$ cat src/rtl/hamming_pkg.sv
// hamming_pkg: constants, types and helpers shared by the Hamming(11,7)
// encoder/decoder family.
//   CODE_W / DATA_W : codeword and payload widths
//   PARITY_POS      : codeword positions holding parity (powers of two)
//   DATA_POS        : codeword positions holding x1..x7, in order
//   syndrome_t      : 4-bit syndrome
//   extract_data    : pull x7..x1 out of a codeword
//   correct_code    : flip the bit addressed by a syndrome in 1..CODE_W
package hamming_pkg;

    localparam int CODE_W     = 11;
    localparam int DATA_W     = 7;
    localparam int NUM_PARITY = 4;

    localparam int PARITY_POS [NUM_PARITY] = '{1, 2, 4, 8};
    localparam int DATA_POS   [DATA_W]     = '{3, 5, 6, 7, 9, 10, 11};

    typedef logic [3:0]        syndrome_t;
    typedef logic [CODE_W:1]   code_t;
    typedef logic [DATA_W:1]   data_t;

    // x1 is the lowest data position, x7 the highest.
    function automatic data_t extract_data(input code_t code);
        data_t d;
        d = '0;
        for (int i = 0; i < DATA_W; i++) begin
            d[i + 1] = code[DATA_POS[i]];
        end
        return d;
    endfunction

    // Syndromes above CODE_W address no bit and leave the word untouched.
    function automatic code_t correct_code(input code_t code, input syndrome_t syn);
        code_t r;
        r = code;
        for (int p = 1; p <= CODE_W; p++) begin
            if (syn == p[3:0]) begin
                r[p] = ~r[p];
            end
        end
        return r;
    endfunction

    function automatic logic is_correctable(input syndrome_t syn);
        return (syn != 4'd0) && (syn <= 4'd11);
    endfunction

    function automatic logic is_uncorrectable(input syndrome_t syn);
        return (syn >= 4'd12);
    endfunction

endpackage

$ cat src/rtl/hamming_syndrome.sv
// hamming_syndrome: purely combinational syndrome of an 11-bit codeword.
//   code     : codeword, positions 11..1
//   syndrome : XOR of the indices of all set bits
// Bit b of the syndrome covers every position whose index has parity
// position PARITY_POS[b] set, i.e. s[0]=c1^c3^c5^c7^c9^c11 and so on.
import hamming_pkg::*;

module hamming_syndrome (
    input  logic [CODE_W:1] code,
    output logic [3:0]      syndrome
);

    // Parity check for each syndrome bit over its covered positions.
    always_comb begin
        syndrome = 4'd0;
        for (int b = 0; b < NUM_PARITY; b++) begin
            for (int p = 1; p <= CODE_W; p++) begin
                if ((p & PARITY_POS[b]) != 0) begin
                    syndrome[b] = syndrome[b] ^ code[p];
                end
            end
        end
    end

endmodule

$ cat src/rtl/hamming_decoder.sv
// hamming_decoder: two-stage Hamming(11,7) SEC decoder with valid/ready
// handshakes on both sides and saturating error counters.
//   clk, rst_n            : clock, asynchronous active-low reset
//   in_valid/in_ready     : upstream handshake, in_code = codeword[11:1]
//   out_valid/out_ready   : downstream handshake
//   out_data              : corrected data {c11,c10,c9,c7,c6,c5,c3}
//   out_syndrome          : syndrome of the received word
//   out_corr / out_uncorr : syndrome 1..11 (flipped) / 12..15 (passed as is)
//   cnt_clr               : synchronous clear of both counters
//   corr_cnt / uncorr_cnt : saturating counts of transferred flagged words
import hamming_pkg::*;

module hamming_decoder #(
    parameter int CNT_W = 16
) (
    input  logic             clk,
    input  logic             rst_n,
    input  logic             in_valid,
    output logic             in_ready,
    input  logic [11:1]      in_code,
    output logic             out_valid,
    input  logic             out_ready,
    output logic [7:1]       out_data,
    output logic [3:0]       out_syndrome,
    output logic             out_corr,
    output logic             out_uncorr,
    input  logic             cnt_clr,
    output logic [CNT_W-1:0] corr_cnt,
    output logic [CNT_W-1:0] uncorr_cnt
);

    logic        ready_en_r;
    logic        s1_valid_r;
    logic [11:1] s1_code_r;
    logic [3:0]  s1_syn_r;
    logic [3:0]  in_syn_s;
    logic        s2_load_s;
    logic        in_accept_s;
    logic        xfer_s;
    logic [11:1] fixed_code_s;
    logic        fix_corr_s;
    logic        fix_uncorr_s;

    hamming_syndrome u_syndrome (
        .code     (in_code),
        .syndrome (in_syn_s)
    );

    // Handshake glue; out_ready -> in_ready is the only combinational path.
    always_comb begin
        s2_load_s   = !out_valid || out_ready;
        in_ready    = ready_en_r && (!s1_valid_r || s2_load_s);
        in_accept_s = in_valid && in_ready;
        xfer_s      = out_valid && out_ready;
    end

    // Holds in_ready low until the first clock after reset release.
    always_ff @(posedge clk or negedge rst_n) begin
        if (!rst_n) begin
            ready_en_r <= 1'b0;
        end else begin
            ready_en_r <= 1'b1;
        end
    end

    // Stage 1: capture codeword and its syndrome.
    always_ff @(posedge clk or negedge rst_n) begin
        if (!rst_n) begin
            s1_valid_r <= 1'b0;
            s1_code_r  <= 11'd0;
            s1_syn_r   <= 4'd0;
        end else if (in_accept_s) begin
            // Acceptance while S2 is blocked implies S1 was empty.
            s1_valid_r <= 1'b1;
            s1_code_r  <= in_code;
            s1_syn_r   <= in_syn_s;
        end else if (s2_load_s) begin
            s1_valid_r <= 1'b0;
        end else begin
            s1_valid_r <= s1_valid_r;
        end
    end

    // Correction of the stage-1 word ahead of the output register.
    always_comb begin
        fixed_code_s = correct_code(s1_code_r, s1_syn_r);
        fix_corr_s   = is_correctable(s1_syn_r);
        fix_uncorr_s = is_uncorrectable(s1_syn_r);
    end

    // Stage 2 / output register; frozen while stalled.
    always_ff @(posedge clk or negedge rst_n) begin
        if (!rst_n) begin
            out_valid    <= 1'b0;
            out_data     <= 7'd0;
            out_syndrome <= 4'd0;
            out_corr     <= 1'b0;
            out_uncorr   <= 1'b0;
        end else if (s2_load_s && s1_valid_r) begin
            out_valid    <= 1'b1;
            out_data     <= extract_data(fixed_code_s);
            out_syndrome <= s1_syn_r;
            out_corr     <= fix_corr_s;
            out_uncorr   <= fix_uncorr_s;
        end else if (s2_load_s) begin
            out_valid    <= 1'b0;
        end else begin
            out_valid    <= out_valid;
        end
    end

    // Corrected-word counter: clear wins, saturates at all-ones.
    always_ff @(posedge clk or negedge rst_n) begin
        if (!rst_n) begin
            corr_cnt <= '0;
        end else if (cnt_clr) begin
            corr_cnt <= '0;
        end else if (xfer_s && out_corr && (corr_cnt != {CNT_W{1'b1}})) begin
            corr_cnt <= corr_cnt + {{(CNT_W-1){1'b0}}, 1'b1};
        end else begin
            corr_cnt <= corr_cnt;
        end
    end

    // Uncorrectable-word counter: clear wins, saturates at all-ones.
    always_ff @(posedge clk or negedge rst_n) begin
        if (!rst_n) begin
            uncorr_cnt <= '0;
        end else if (cnt_clr) begin
            uncorr_cnt <= '0;
        end else if (xfer_s && out_uncorr && (uncorr_cnt != {CNT_W{1'b1}})) begin
            uncorr_cnt <= uncorr_cnt + {{(CNT_W-1){1'b0}}, 1'b1};
        end else begin
            uncorr_cnt <= uncorr_cnt;
        end
    end

endmodule

$ cat config.mk
export PLATFORM = ihp-sg13g2
export DESIGN_NAME = hamming_decoder
export DESIGN_NICKNAME = d
export VERILOG_FILES = /design/src/rtl/hamming_pkg.sv /design/src/rtl/hamming_syndrome.sv /design/src/rtl/hamming_decoder.sv
export SDC_FILE = /design/constraint.sdc
export NUM_CORES = 1
export LEC_CHECK = 0
export ABC_AREA = 1
export BUFFER_PORTS_ARGS = -buffer_cell sg13g2_buf_2
export CAP_MARGIN = 20
export CORE_ASPECT_RATIO = 0.8
export CORE_MARGIN = 22
export CORE_UTILIZATION = 30
export CTS_BUF_LIST = sg13g2_buf_4
export DETAILED_ROUTE_END_ITERATION = 6
export GPL_TIMING_DRIVEN = 1
export PLACE_DENSITY = 0.52
export SETUP_SLACK_MARGIN = 0.02
export SYNTH_ARGS = -nofsm -noshare
export SYNTH_HDL_FRONTEND = slang
export SYNTH_SLANG_ARGS = --single-unit
$ cat constraint.sdc
create_clock -name clk -period 2 [get_ports clk]
set_clock_uncertainty 0.05 [all_clocks]
set_input_delay 0.3 -clock clk [delete_from_list [all_inputs] [get_ports clk]]
set_output_delay 0.3 -clock clk [all_outputs]
set_load 0.05 [all_outputs]
$ cat ihp-sg13g2_excerpts/config.mk
# Some lines of ihp-sg13g2/config.mk
# The design's config.mk overrides what is set with ?=.
export DONT_USE_CELLS += \
sg13g2_lgcp_1 \
sg13g2_sighold \
sg13g2_slgcp_1 \
sg13g2_dfrbp_2
export IO_PLACER_V ?= Metal2
export IO_PLACER_H ?= Metal3
export MIN_ROUTING_LAYER    ?= Metal2
export MAX_ROUTING_LAYER    ?= Metal5
$ cat ihp-sg13g2_excerpts/tech.lef
# Some lines of ihp-sg13g2/lef/sg13g2_tech.lef
LAYER Metal1
  TYPE ROUTING ;
  DIRECTION HORIZONTAL ;
  PITCH 0.42 ;
  WIDTH 0.16 ;
END Metal1
LAYER Metal2
  TYPE ROUTING ;
  DIRECTION VERTICAL ;
  PITCH 0.48 ;
  WIDTH 0.20 ;
END Metal2
LAYER Metal3
  TYPE ROUTING ;
  DIRECTION HORIZONTAL ;
  PITCH 0.42 ;
  WIDTH 0.20 ;
END Metal3
LAYER Metal4
  TYPE ROUTING ;
  DIRECTION VERTICAL ;
  PITCH 0.48 ;
  WIDTH 0.20 ;
END Metal4
LAYER Metal5
  TYPE ROUTING ;
  DIRECTION HORIZONTAL ;
  PITCH 0.42 ;
  WIDTH 0.20 ;
END Metal5
# Some lines of ihp-sg13g2/lef/sg13g2_stdcell.lef
SITE CoreSite
  CLASS CORE ;
  SIZE 0.48 BY 3.78 ;
END CoreSite
$ cat ihp-sg13g2_excerpts/setRC.tcl
# Some lines of ihp-sg13g2/setRC.tcl
# Resistance in kohm and capacitance in pF, per um of wire. Final timing uses extracted values instead.
set_layer_rc -layer Metal2 -resistance 2.53519E-03 -capacitance 1.69121E-04
set_layer_rc -layer Metal3 -resistance 1.54329E-03 -capacitance 1.82832E-04
set_layer_rc -layer Metal4 -resistance 6.31424E-04 -capacitance 1.66454E-04
set_layer_rc -layer Metal5 -resistance 6.84051E-04 -capacitance 8.57431E-05
set_wire_rc -signal -resistance 2.07259E-03 -capacitance 1.73072E-04
set_wire_rc -clock -resistance 2.48603E-03 -capacitance 1.44812E-04
$ cat ihp-sg13g2_excerpts/cells.lib
/* Excerpt of the cell library that the flow read, with its values unchanged. Cells: for some kinds
   of gate, the type with the most total area after synthesis of run 1. It also covers part of the
   worst setup path after layout of run 1. Delay tables are given for some arcs of that path, cut to
   the rows and columns near its slews and loads. Everything else is left out. */
/* ihp-sg13g2/lib/sg13g2_stdcell_typ_1p20V_25C.lib */
library (sg13g2_stdcell_typ_1p20V_25C) {
  delay_model : table_lookup;
  capacitive_load_unit (1,pf);
  leakage_power_unit : "1pW";
  time_unit : "1ns";
  voltage_unit : "1V";
  nom_temperature : 25;
  nom_voltage : 1.2;
  operating_conditions (sg13g2_stdcell_typ_1p20V_25C) {
    process : 1;
    temperature : 25;
    voltage : 1.2;
  }
  lu_table_template (TIMING_DELAY_7x7ds1) {
    variable_1 : input_net_transition;
    variable_2 : total_output_net_capacitance;
  }
  cell (sg13g2_buf_4) {
    area : 14.5152;
    pin (X) {
      direction : "output";
      function : "A";
      max_capacitance : 1.2;
      timing () {
        related_pin : "A";
        timing_sense : positive_unate;
        timing_type : combinational;
        cell_rise (TIMING_DELAY_7x7ds1) {
          index_1 ("0.0966, 0.174");
          index_2 ("0.001, 0.0936");
          values ( \
            "0.112562, 0.189354", \
            "0.142069, 0.221334" \
          );
        }
      }
    }
    pin (A) {
      direction : "input";
      capacitance : 0.00370215;
    }
  }
  cell (sg13g2_dfrbpq_1) {
    area : 48.9888;
    cell_leakage_power : 510.516;
    pin (Q) {
      direction : "output";
      function : "IQ";
      max_capacitance : 0.3;
    }
    pin (CLK) {
      direction : "input";
      capacitance : 0.00276968;
    }
    pin (D) {
      direction : "input";
      capacitance : 0.00141962;
    }
    pin (RESET_B) {
      direction : "input";
      capacitance : 0.00508666;
    }
    ff (IQ,IQN) {
      clear : "RESET_B'";
      clocked_on : "CLK";
      next_state : "D";
    }
  }
  cell (sg13g2_dfrbpq_2) {
    area : 50.8032;
    pin (Q) {
      direction : "output";
      function : "IQ";
      max_capacitance : 0.6;
      timing () {
        related_pin : "CLK";
        timing_sense : non_unate;
        timing_type : rising_edge;
        cell_rise (TIMING_DELAY_7x7ds1) {
          index_1 ("0.0186, 0.0966, 0.174");
          index_2 ("0.001, 0.0468, 0.078");
          values ( \
            "0.167479, 0.239245, 0.282804", \
            "0.205028, 0.276785, 0.320311", \
            "0.230715, 0.302456, 0.345941" \
          );
        }
      }
    }
    pin (CLK) {
      direction : "input";
      capacitance : 0.00277906;
    }
    pin (D) {
      direction : "input";
      capacitance : 0.00142328;
    }
    pin (RESET_B) {
      direction : "input";
      capacitance : 0.00513072;
    }
    ff (IQ,IQN) {
      clear : "RESET_B'";
      clocked_on : "CLK";
      next_state : "D";
    }
  }
  cell (sg13g2_inv_1) {
    area : 5.4432;
    cell_leakage_power : 63.0032;
    pin (Y) {
      direction : "output";
      function : "!(A)";
      max_capacitance : 0.3;
    }
    pin (A) {
      direction : "input";
      capacitance : 0.00286745;
    }
  }
  cell (sg13g2_nand2_1) {
    area : 7.2576;
    cell_leakage_power : 81.2456;
    pin (Y) {
      direction : "output";
      function : "!(A*B)";
      max_capacitance : 0.3;
      timing () {
        related_pin : "B";
        timing_sense : negative_unate;
        timing_type : combinational;
        cell_fall (TIMING_DELAY_7x7ds1) {
          index_1 ("0.0186, 0.0966, 0.174");
          index_2 ("0.001, 0.0234, 0.039");
          values ( \
            "0.0350609, 0.128175, 0.191859", \
            "0.0596944, 0.16506, 0.229528", \
            "0.0739712, 0.196359, 0.264002" \
          );
        }
      }
    }
    pin (A) {
      direction : "input";
      capacitance : 0.00288593;
    }
    pin (B) {
      direction : "input";
      capacitance : 0.00297812;
    }
  }
  cell (sg13g2_nor2_1) {
    area : 7.2576;
    cell_leakage_power : 82.9235;
    pin (Y) {
      direction : "output";
      function : "!(A+B)";
      max_capacitance : 0.3;
    }
    pin (A) {
      direction : "input";
      capacitance : 0.00304068;
    }
    pin (B) {
      direction : "input";
      capacitance : 0.00291906;
    }
  }
  cell (sg13g2_nor3_2) {
    area : 16.3296;
    pin (Y) {
      direction : "output";
      function : "!(A+B+C)";
      max_capacitance : 0.6;
      timing () {
        related_pin : "B";
        timing_sense : negative_unate;
        timing_type : combinational;
        cell_rise (TIMING_DELAY_7x7ds1) {
          index_1 ("0.0966, 0.174");
          index_2 ("0.001, 0.0468, 0.078");
          values ( \
            "0.0892436, 0.298488, 0.43628", \
            "0.103805, 0.324675, 0.46273" \
          );
        }
      }
    }
    pin (A) {
      direction : "input";
      capacitance : 0.00575969;
    }
    pin (B) {
      direction : "input";
      capacitance : 0.0057518;
    }
    pin (C) {
      direction : "input";
      capacitance : 0.00557185;
    }
  }
  cell (sg13g2_xnor2_1) {
    area : 14.5152;
    cell_leakage_power : 194.767;
    pin (Y) {
      direction : "output";
      function : "!(A^B)";
      max_capacitance : 0.3;
    }
    pin (A) {
      direction : "input";
      capacitance : 0.00562179;
    }
    pin (B) {
      direction : "input";
      capacitance : 0.00508831;
    }
  }
}
* After elaboration in Yosys (flattened, before gate mapping)
Index checks and enable logic that the tools add are counted.
Widths: inputs -> output; s select.
** Word-level totals
- Flip-flop bits (word level) :: 63
- Latch bits :: 0
- RAM bits :: 0
- Bits in read-only memories :: 0
- Bits of input ports :: 16
- Output and inout port bits :: 47
- Logic and storage cells :: 79
- Memories :: 0
** Cells by class
- $add $sub $neg :: 2
- Multiply operators :: 0
- Div/mod/pow operators :: 0
- $lt $le $gt $ge :: 2
- Equality and inequality tests :: 9
- Shift operators :: 0
- Multiplexer cells :: 14
- Bitwise operators :: 23
- Reduce and logical (&&, ||, !) cells :: 18
** Operator list (count)
- $mux 16 :: 4
- $add 16x1->16 const B :: 2
- $ne 16x16->1 const B :: 2
- $xor 1x1->1 :: 16
- $eq 4x3->1 const B :: 3
- $eq 4x4->1 const B :: 3
- $mux 1 :: 10
- $logic_and 1x1->1 :: 9
- $reduce_bool 2->1 :: 4
- $not 1->1 :: 7
- $eq 4x2->1 const B :: 1
- $ge 4x4->1 const B :: 1
- $le 4x4->1 const B :: 1
- $reduce_bool 4->1 :: 1
- $logic_not 1->1 :: 2
- $logic_or 1x1->1 :: 2

* Logic depth before layout (Yosys ltp)
Gate-level depths: netlist of run 1.
- Depth after elaboration :: 6
- Gate-level depth with buffers :: 16
- Depth with buffers taken out :: 15

* By module
Synthesis of run 1 repeated with hierarchy kept, for this count alone.
** Second synthesis, totals
- Cell total of the unflattened synthesis :: 401
- Area total of the unflattened synthesis :: 5858.7 µm²
** Modules (own cells, without submodules)
- hamming_decoder :: instances 1, cells each 352, area each 5388.8 µm², seq. area each 2890.3 µm²
- hamming_syndrome :: instances 1, cells each 49, area each 469.9 µm², seq. area each 0.0 µm²

* Worst setup path after synthesis of run 1
No wires, ideal clock.
- Path type :: reg-to-reg
- Start point :: register corr_cnt[0]
- End point :: register corr_cnt[9]
- Setup time :: 0.119 ns
- Arrival time :: 1.712 ns
- Required time :: 1.831 ns
- Slack :: 0.120 ns
- Stages on the path, launching flop included :: 16
- Path buffers :: 1
- Period minus slack after synthesis :: 1.880 ns
- Cells stage by stage :: dfrbpq_1 > nand2_1 > nor2_2 > nand2_1 > nor2b_2 > nand2_1 > nor2b_2 > nand2_2 > nor2b_2 > nand3_1 > nor3_2 > nand3_1 > nand2_2 > buf_2 > nand3_1 > nand2_1
** Between the ends
- Longest elaborated chain between the ends :: 3
- Elaborated cells on any way between the ends :: 6
- Those cells by class :: 1 x add/sub; 1 x eq/ne; 2 x mux; 2 x reduce/logical
** RTL lines
- start: declaration :: line hamming_decoder.sv:28 : output logic [CNT_W-1:0] corr_cnt,
- start signal: assignment :: line hamming_decoder.sv:119 : corr_cnt <= corr_cnt + {{(CNT_W-1){1'b0}}, 1'b1};
- start signal: assignment :: line hamming_decoder.sv:121 : corr_cnt <= corr_cnt;
- $add 16x1->16 or $ne 16x16->1 (tied branches) :: line hamming_decoder.sv:119, hamming_decoder.sv:118
- $mux 16 or $logic_and 1x1->1 (tied branches) :: line hamming_decoder.sv:118 : end else if (xfer_s && out_corr && (corr_cnt != {CNT_W{1'b1}})) begin
- $mux 16 or $reduce_bool 2->1 (tied branches)
Parallel ways exist; a longest one is shown, timed or not. The select of a mux whose other input is x is not followed.
A chain may end at the register's enable or synchronous reset.

* Worst setup path in the final report of run 1
- Start point :: register corr_cnt[0]
- End point :: register corr_cnt[4]
Same word-level chain as after synthesis.

* Cells and area after synthesis of run 1, for the excerpt's cell types
** Instances and area
- dfrbpq_1 :: count 59, area 2890.3 µm²
- nand2_1 :: count 74, area 537.1 µm²
- nor2_1 :: count 40, area 290.3 µm²
- inv_1 :: count 42, area 228.6 µm²
- xnor2_1 :: count 14, area 203.2 µm²
- nor3_2 :: count 4, area 65.3 µm²
- buf_4 :: count 2, area 29.0 µm²
- other types (18) :: count 138, area 1377.1 µm²
- total :: count 373, area 5621.0 µm²

* Slew, load and delay along the final worst setup path of run 1
With extracted wires. A load is pins plus wire; the timer also models wire resistance, so a delay can differ from the table's value at that load.
** Launch
- Path type :: reg-to-reg
- Launch clock arrival :: 0.2776 ns
** Arcs
- dfrbpq_2 :: pins CLK to Q, edge in and out rise to rise, input wire delay 0.0000 ns, input transition 0.0435 ns, output load 0.0245 pF, cell delay 0.2161 ns
- nand2_1 :: pins B to Y, edge in and out rise to fall, input wire delay 0.0001 ns, input transition 0.0612 ns, output load 0.0085 pF, cell delay 0.0821 ns
- nor2_2 :: pins B to Y, edge in and out fall to rise, input wire delay 0.0000 ns, input transition 0.0640 ns, output load 0.0107 pF, cell delay 0.0758 ns
- nand2_1 :: pins A to Y, edge in and out rise to fall, input wire delay 0.0000 ns, input transition 0.0662 ns, output load 0.0093 pF, cell delay 0.0830 ns
- nor2b_2 :: pins A to Y, edge in and out fall to rise, input wire delay 0.0001 ns, input transition 0.0694 ns, output load 0.0110 pF, cell delay 0.0759 ns
- nand2_1 :: pins A to Y, edge in and out rise to fall, input wire delay 0.0001 ns, input transition 0.0686 ns, output load 0.0094 pF, cell delay 0.0846 ns
- nor2b_2 :: pins A to Y, edge in and out fall to rise, input wire delay 0.0001 ns, input transition 0.0705 ns, output load 0.0134 pF, cell delay 0.0838 ns
- nand2_2 :: pins A to Y, edge in and out rise to fall, input wire delay 0.0001 ns, input transition 0.0776 ns, output load 0.0093 pF, cell delay 0.0645 ns
- nor2b_2 :: pins A to Y, edge in and out fall to rise, input wire delay 0.0001 ns, input transition 0.0481 ns, output load 0.0150 pF, cell delay 0.0816 ns
- nand3_1 :: pins A to Y, edge in and out rise to fall, input wire delay 0.0002 ns, input transition 0.0804 ns, output load 0.0102 pF, cell delay 0.1237 ns
- nor3_2 :: pins B to Y, edge in and out fall to rise, input wire delay 0.0001 ns, input transition 0.1107 ns, output load 0.0105 pF, cell delay 0.1356 ns
- nand3_1 :: pins C to Y, edge in and out rise to fall, input wire delay 0.0001 ns, input transition 0.1057 ns, output load 0.0108 pF, cell delay 0.1467 ns
- nand2_2 :: pins A to Y, edge in and out fall to rise, input wire delay 0.0001 ns, input transition 0.1132 ns, output load 0.0364 pF, cell delay 0.1146 ns
- buf_4 :: pins A to X, edge in and out rise to rise, input wire delay 0.0002 ns, input transition 0.0995 ns, output load 0.0418 pF, cell delay 0.1472 ns
- nand3_1 :: pins A to Y, edge in and out rise to fall, input wire delay 0.0006 ns, input transition 0.0585 ns, output load 0.0040 pF, cell delay 0.0757 ns
- nand2_1 :: pins B to Y, edge in and out fall to rise, input wire delay 0.0000 ns, input transition 0.0694 ns, output load 0.0020 pF, cell delay 0.0467 ns
** End of the path
- Arrival time :: 1.9172 ns
- Required time :: 2.1073 ns
- Slack :: 0.1901 ns

==> run summary, run 1 <==
Clock share of power - 20.6%
Combinational share of power - 17.1%
Port Buf Inserts - 62
Net count after synthesis - 389
Status - finished, violations left
Crit path DAT - 1920 ps
Inserted Diodes - 0
Largest net degree at the start of global routing - 17
Placed Instances - 456
Yosys cell types - 25
Avg Cell Area, Syn - 15.1 um2
Worst-case clock buffer depth - 2
PnR Total Power - 2.97 mW
Slew headroom - 82.8%
TritonCTS clock tree - done
Setup TNS after final layout - 0 ps
Slew @ Worst Pin - 430 ps
Switching power - 0.723 mW
Drt pass-1 iters - 4
Overflow left after global routing - 0
Vias - 2749
Gr usage total - 4.91%
Most frequent cells in the layout - nand2_1 (74), buf_2 (68), dfrbpq_1 (57)
# rows - 32
Sw frac - 24.3%
Mapped Cells - 373
Final critical path time including I/O delays and setup - 1810 ps
Layout area overhead - 18.1%
Ports - 63
Die area - 32800 um2
Fin cells - 484
Iter 0 DRT Violations - 119
Worst vdd ir - 3.97 mV
DRC viols - 0
Final hold vios - 0
Final period utilization - 90.5%
Global-route wire length before repair - 18500 um
CTS Buf Count - 17
Flop pwr share - 62.3%
Vias in the first global route - 2883
Clock Pin Slew Worst Setup and Hold Paths - 40 ps
Startpoint class of the critical path - register
Tapcell count - 0
Leakage - 754 nW
Clk root buf - buf_4
Dpl hpwl - 8960 um
Final setup violation count - 0
Pwr Density - 448 nW/um2
Fin area - 6640 um2
Synth warn - 1
Gpl congestion - 0.494
Crit path capture type - register
Failing checks - max-fanout violations
H-tree levels - 4
Class of the worst hold path - in2reg
Max-fanout violation count - 1
Slew Viols, Final - 0
Post-synthesis sequential element count - 59
Internal power - 2.25 mW
Initial antenna violation count - 0
Die Wd - 197 um
Worst Path Required - 2110 ps
Drt total wl - 11700 um
Antenna viol nets, final - 0
Die H - 166 um
Starting density of the core - 30.4%
Setup CP Type - reg2reg
FMAX - 0.553 GHz
Worst-Skew Late Latency - 280 ps
Maxcap violations - 0
Sequential area share after synthesis - 51.4%
Vias/cell - 5.68
RSZ-0062 raised after global routing - true
Placed Area - 6300 um2
Share of cells above drive strength 1 - 21.3%
Core area - 18500 um2
Crit path max fanout - 8
Fin util - 36.0%
Nets - 497
Clock Sinks - 59
Most common cell after layout, fill and taps aside - nand2_1
WL/cell - 24.1 um
Synthesized cell area - 5620 um2
flip-flops by register name (all words and copies together) (netlist names):
register / cells
out_corr: 1
s1_syn_r: 4
out_syndrome: 4
out_uncorr: 1
uncorr_cnt: 16
out_data: 7
ready_en_r: 1
s1_valid_r: 1
corr_cnt: 16
s1_code_r: 7
out_valid: 1
final cells by class:
cell class                 instances  area (um2)
sequential                        59        2890
tie                                1        7.26
timing repair buffer             101         864
inverter                          43         236
clock inverter                     5        27.2
clock buffer                      17         247
fill                            1260       11800
multi-input combinational        258        2370
kinds of logic after synthesis:
| logic type | share of synthesized area, % |
|---|---|
| compound gates | 5.00 |
| buf+inv | 6.36 |
| simple gates | 30.1 |
| mux | 1.61 |
| xor+xnor | 5.42 |
| other cells | 0.129 |
| flops | 51.4 |
worst max-delay path: stages, from the launching register on:
cell and delay (ps):
dfrbpq_2 220, nand2_1 80, nor2_2 80, nand2_1 80, nor2b_2 80, nand2_1 80, nor2b_2 80, nand2_2 60
nor2b_2 80, nand3_1 120, nor3_2 140, nand3_1 150, nand2_2 110, buf_4 150, nand3_1 80, nand2_1 50
synth_stat cells, drive strengths merged:
master / n / share of area (%)
o21ai: 13 / 2.1
xor2: 7 / 1.8
mux2: 5 / 1.6
nor2: 41 / 5.4
nand2b: 1 / 0.16
nand4: 10 / 1.9
xnor2: 14 / 3.6
inv: 43 / 4.2
a21oi: 18 / 2.9
nor4: 1 / 0.19
buf: 12 / 2.2
dfrbpq: 59 / 51
nor2b: 7 / 1.3
nor3: 28 / 5.0
nand3: 33 / 5.3
nand2: 80 / 11
tiehi: 1 / 0.13
metal layers:
metal | global-route usage, % | routed length, um | vias up | share of wire [%]
Metal5 | 0 | 0 | - | 0
Metal2 | 12.2 | 6270 | 1234 | 54
Metal3 | 7.87 | 5140 | 48 | 44
Metal4 | 0.0405 | 250 | 0 | 2.1
Metal1 | - | - | 1467 | -
power by group through the flow:
stage / Combinational [mW] / Clock (mW) / Sequential (mW)
2_1_floorplan: 0.186 / 0 / 2.01
3_3_place_gp: 0.510 / 0 / 1.87
3_5_place_dp: 0.511 / 0 / 1.87
4_1_cts: 0.514 / 0.643 / 1.85
5_1_grt: 0.557 / 0.691 / 1.87
6_report: 0.508 / 0.614 / 1.85
what timing repair did:
item                                   in CTS  in global routing
hold buffers                                0                  0
setup endpoints to repair                   0                 25
setup buffers                               0                  6
endpoints found under the hold margin       0                  0
resized for setup                           0                  6
path summary, 6_finish.rpt:
path	startpoint	end	slack, ps	depth (start not counted)
setup / recovery	corr_cnt[0]$_DFFE_PN0P_	corr_cnt[4]$_DFFE_PN0P_	190	15
hold / removal	in_code[10]	s1_code_r[10]$_DFFE_PN0P_	180	2
setup reg to reg	corr_cnt[0]$_DFFE_PN0P_	corr_cnt[4]$_DFFE_PN0P_	190	15
hold reg to reg	out_syndrome[2]$_DFFE_PN0P_	out_syndrome[2]$_DFFE_PN0P_	240	2
max in group asynchronous	rst_n	s1_code_r[5]$_DFFE_PN0P_	1190	3
min in group asynchronous	rst_n	corr_cnt[12]$_DFFE_PN0P_	220	1
through the flow:
stage | hold WS, ps | setup slack, ps
2_1_floorplan | 226 | 120
3_3_place_gp | 231 | 173
3_5_place_dp | 236 | 64.6
4_1_cts | 162 | 41.9
5_1_grt | 150 | -2.75
6_report | 179 | 190
Note: power is estimated with default switching activity, not from simulation.
==> run 2, diff against run 1 <==
--- a/config.mk
+++ b/config.mk
@@ -6,15 +6,15 @@
 export NUM_CORES = 1
 export LEC_CHECK = 0
 export ABC_AREA = 1
-export BUFFER_PORTS_ARGS = -buffer_cell sg13g2_buf_2
 export CAP_MARGIN = 20
 export CORE_ASPECT_RATIO = 0.8
 export CORE_MARGIN = 22
 export CORE_UTILIZATION = 30
 export CTS_BUF_LIST = sg13g2_buf_4
 export DETAILED_ROUTE_END_ITERATION = 6
+export DONT_BUFFER_PORTS = 1
 export GPL_TIMING_DRIVEN = 1
-export PLACE_DENSITY = 0.52
+export PLACE_DENSITY = 0.48
 export SETUP_SLACK_MARGIN = 0.02
 export SYNTH_ARGS = -nofsm -noshare
 export SYNTH_HDL_FRONTEND = slang
==> run 2 against run 1 <==
Effect of this change:
- the flow still finishes with violations (max-fanout violations)
- critical path depth up 4
- design area down 6.5%
- clock power up 2%
- hold slack worse by 160 ps
- global-route usage about the same
- utilization down 2.3 points
- setup slack better by 7.5 ps
- register-to-register slack about the same
- cell count down 9.5%
- fmax up 0.42%
- sequential share of layout area up 3.0 points
- sequential cell count unchanged
- critical endpoint is now corr_cnt[12]$_DFFE_PN0P_
- largest cell class unchanged
==> run summary, run 2 (synthesis results as in run 1) <==
FILL cells - 1227 (-2.6%)
Crit path DAT - 1920 ps (about the same)
Largest net degree at the start of global routing - 60 (+43)
Status - finished, violations left
Dpl hpwl - 8240 um (-7.9%)
Slew Viols, Final - 0 (unchanged)
Final hold vios - 0 (unchanged)
Final hold slack - 22.7 ps (-156 ps)
Setup CP Type - reg2reg
Vias - 2570 (-6.5%)
Antenna viol nets, final - 0 (unchanged)
Global-route wire length before repair - 17800 um (-3.5%)
Fin util - 33.6% (-2.3 points)
Worst Path Required - 2120 ps (about the same)
Max-fanout violation count - 1 (unchanged)
Port Buf Inserts - 0 (-100%)
Clk root buf - buf_4
Final critical path time including I/O delays and setup - 1800 ps (-7.54 ps)
H-tree levels - 4 (unchanged)
Setup WS post-layout - 198 ps (+7.54 ps)
CTS Buf Count - 17 (unchanged)
Inserted Diodes - 0 (unchanged)
TritonCTS clock tree - done
Placed Instances - 400 (-12%)
Nets - 451 (-9.3%)
Class of the worst hold path - in2reg
Maxcap violations - 0 (unchanged)
Most frequent cells in the layout - nand2_1 (71), dfrbpq_1 (59), buf_1 (49)
Die Wd - 197 um (unchanged)
Starting density of the core - 30.4% (unchanged)
Die area - 32800 um2 (unchanged)
Setup TNS after final layout - 0 ps (unchanged)
Tapcell count - 0 (unchanged)
Worst vdd ir - 5.66 mV (+42%)
Share of cells above drive strength 1 - 9.13% (-12 points)
FMAX - 0.555 GHz (+0.42%)
Worst-case clock buffer depth - 2 (unchanged)
Slew headroom - 87.6% (+4.8 points)
Layout area overhead - 10.4%
Slew @ Worst Pin - 310 ps (-121 ps)
Crit path max fanout - 4 (-4)
WL/cell - 26.2 um (+8.9%)
Clock Pin Slew Worst Setup and Hold Paths - 40 ps (about the same)
Startpoint class of the critical path - register
PnR Total Power - 2.89 mW (-2.8%)
DRC viols - 0 (unchanged)
Failing checks - max-fanout violations
Core area - 18500 um2 (unchanged)
Crit path capture type - register
Final period utilization - 90.1% (-0.38 points)
Fin cells - 438 (-9.5%)
RSZ-0062 raised after global routing - false
Gr usage total - 4.86% (-0.047 points)
Ports - 63 (unchanged)
Fin area - 6210 um2 (-6.5%)
Final setup violation count - 0 (unchanged)
Regs by FF count - corr_cnt x16, uncorr_cnt x16
DP Worst Slack - 93.1 ps (+28.5 ps)
Placed Area - 5780 um2 (-8.2%)
Leakage - 784 nW (+4.0%)
Iter 0 DRT Violations - 112 (-5.9%)
Worst-Skew Late Latency - 290 ps (about the same)
Clock Sinks - 59 (unchanged)
Gpl congestion - 0.504 (+2.0%)
Pwr Density - 466 nW/um2 (+3.9%)
Vias/cell - 5.87 (+3.3%)
Drt pass-1 iters - 4 (unchanged)
# rows - 32 (unchanged)
Most common cell after layout, fill and taps aside - nand2_1
Vias in the first global route - 2579 (-11%)
Die H - 166 um (unchanged)
Initial antenna violation count - 0 (unchanged)
Overflow left after global routing - 0 (unchanged)
Drt total wl - 11500 um (-1.4%)
[run 2: cell types whose count changed in the layout (fill, tap and decap cells not counted), sizes merged]
cell,before,now
buf,118,71
dlygate4sd3,0,1
[run 2: power by group]
part	internal (mW)	switching (mW)	total [mW]
combinational	0.102	0.162	0.264
sequential	1.77	0.227	2.00
clock	0.316	0.309	0.626
[run 2: layout make-up]
cell class	instances	area, um2	share of cell area, %
clock buffer	17	247	3.98
inverter	43	236	3.80
tie	1	7.26	0.117
timing repair buffer	55	423	6.81
multi-input combinational	258	2380	38.3
sequential	59	2890	46.6
clock inverter	5	27.2	0.438
[run 2: path summary, 6_finish.rpt]
path                       depth (start not counted)                    start  slack [ps]                         to
hold / removal                                     1                  cnt_clr          20   corr_cnt[13]$_DFFE_PN0P_
setup / recovery                                  19  corr_cnt[0]$_DFFE_PN0P_         200   corr_cnt[12]$_DFFE_PN0P_
hold reg to reg                                    2   s1_valid_r$_DFFE_PN0P_         250      out_valid$_DFFE_PN0P_
setup reg to reg                                  19  corr_cnt[0]$_DFFE_PN0P_         200   corr_cnt[12]$_DFFE_PN0P_
max in group asynchronous                          0                    rst_n        1780  uncorr_cnt[6]$_DFFE_PN0P_
min in group asynchronous                          0                    rst_n          70   s1_code_r[3]$_DFFE_PN0P_
[run 2: what timing repair did]
action                     4_1_cts  5_1_grt
hold buffers                     0        1
resized for setup                0        6
setup endpoints to repair        0       19
setup buffers                    0       15
hold endpoints to repair         0        2
[run 2: layer usage]
metal | routed length [um] | GRT usage, %
Metal5 | 0 | 0
Metal4 | 135 | 0
Metal3 | 5310 | 8.28
Metal2 | 6050 | 11.5
[run 2: worst max-delay path, stage by stage (launching register included)]
cell	delay, ps
dfrbpq_1	190
nand2_2	60
nor2_2	90
nand2_2	70
nor2b_2	80
nand2_2	70
nor2b_2	80
nand2_2	70
nor2b_2	90
nand3_1	130
buf_1	100
buf_1	60
buf_1	70
buf_1	60
buf_1	80
nor2_1	80
nor2_1	50
nor3_1	100
nand2_1	70
nand2_1	40
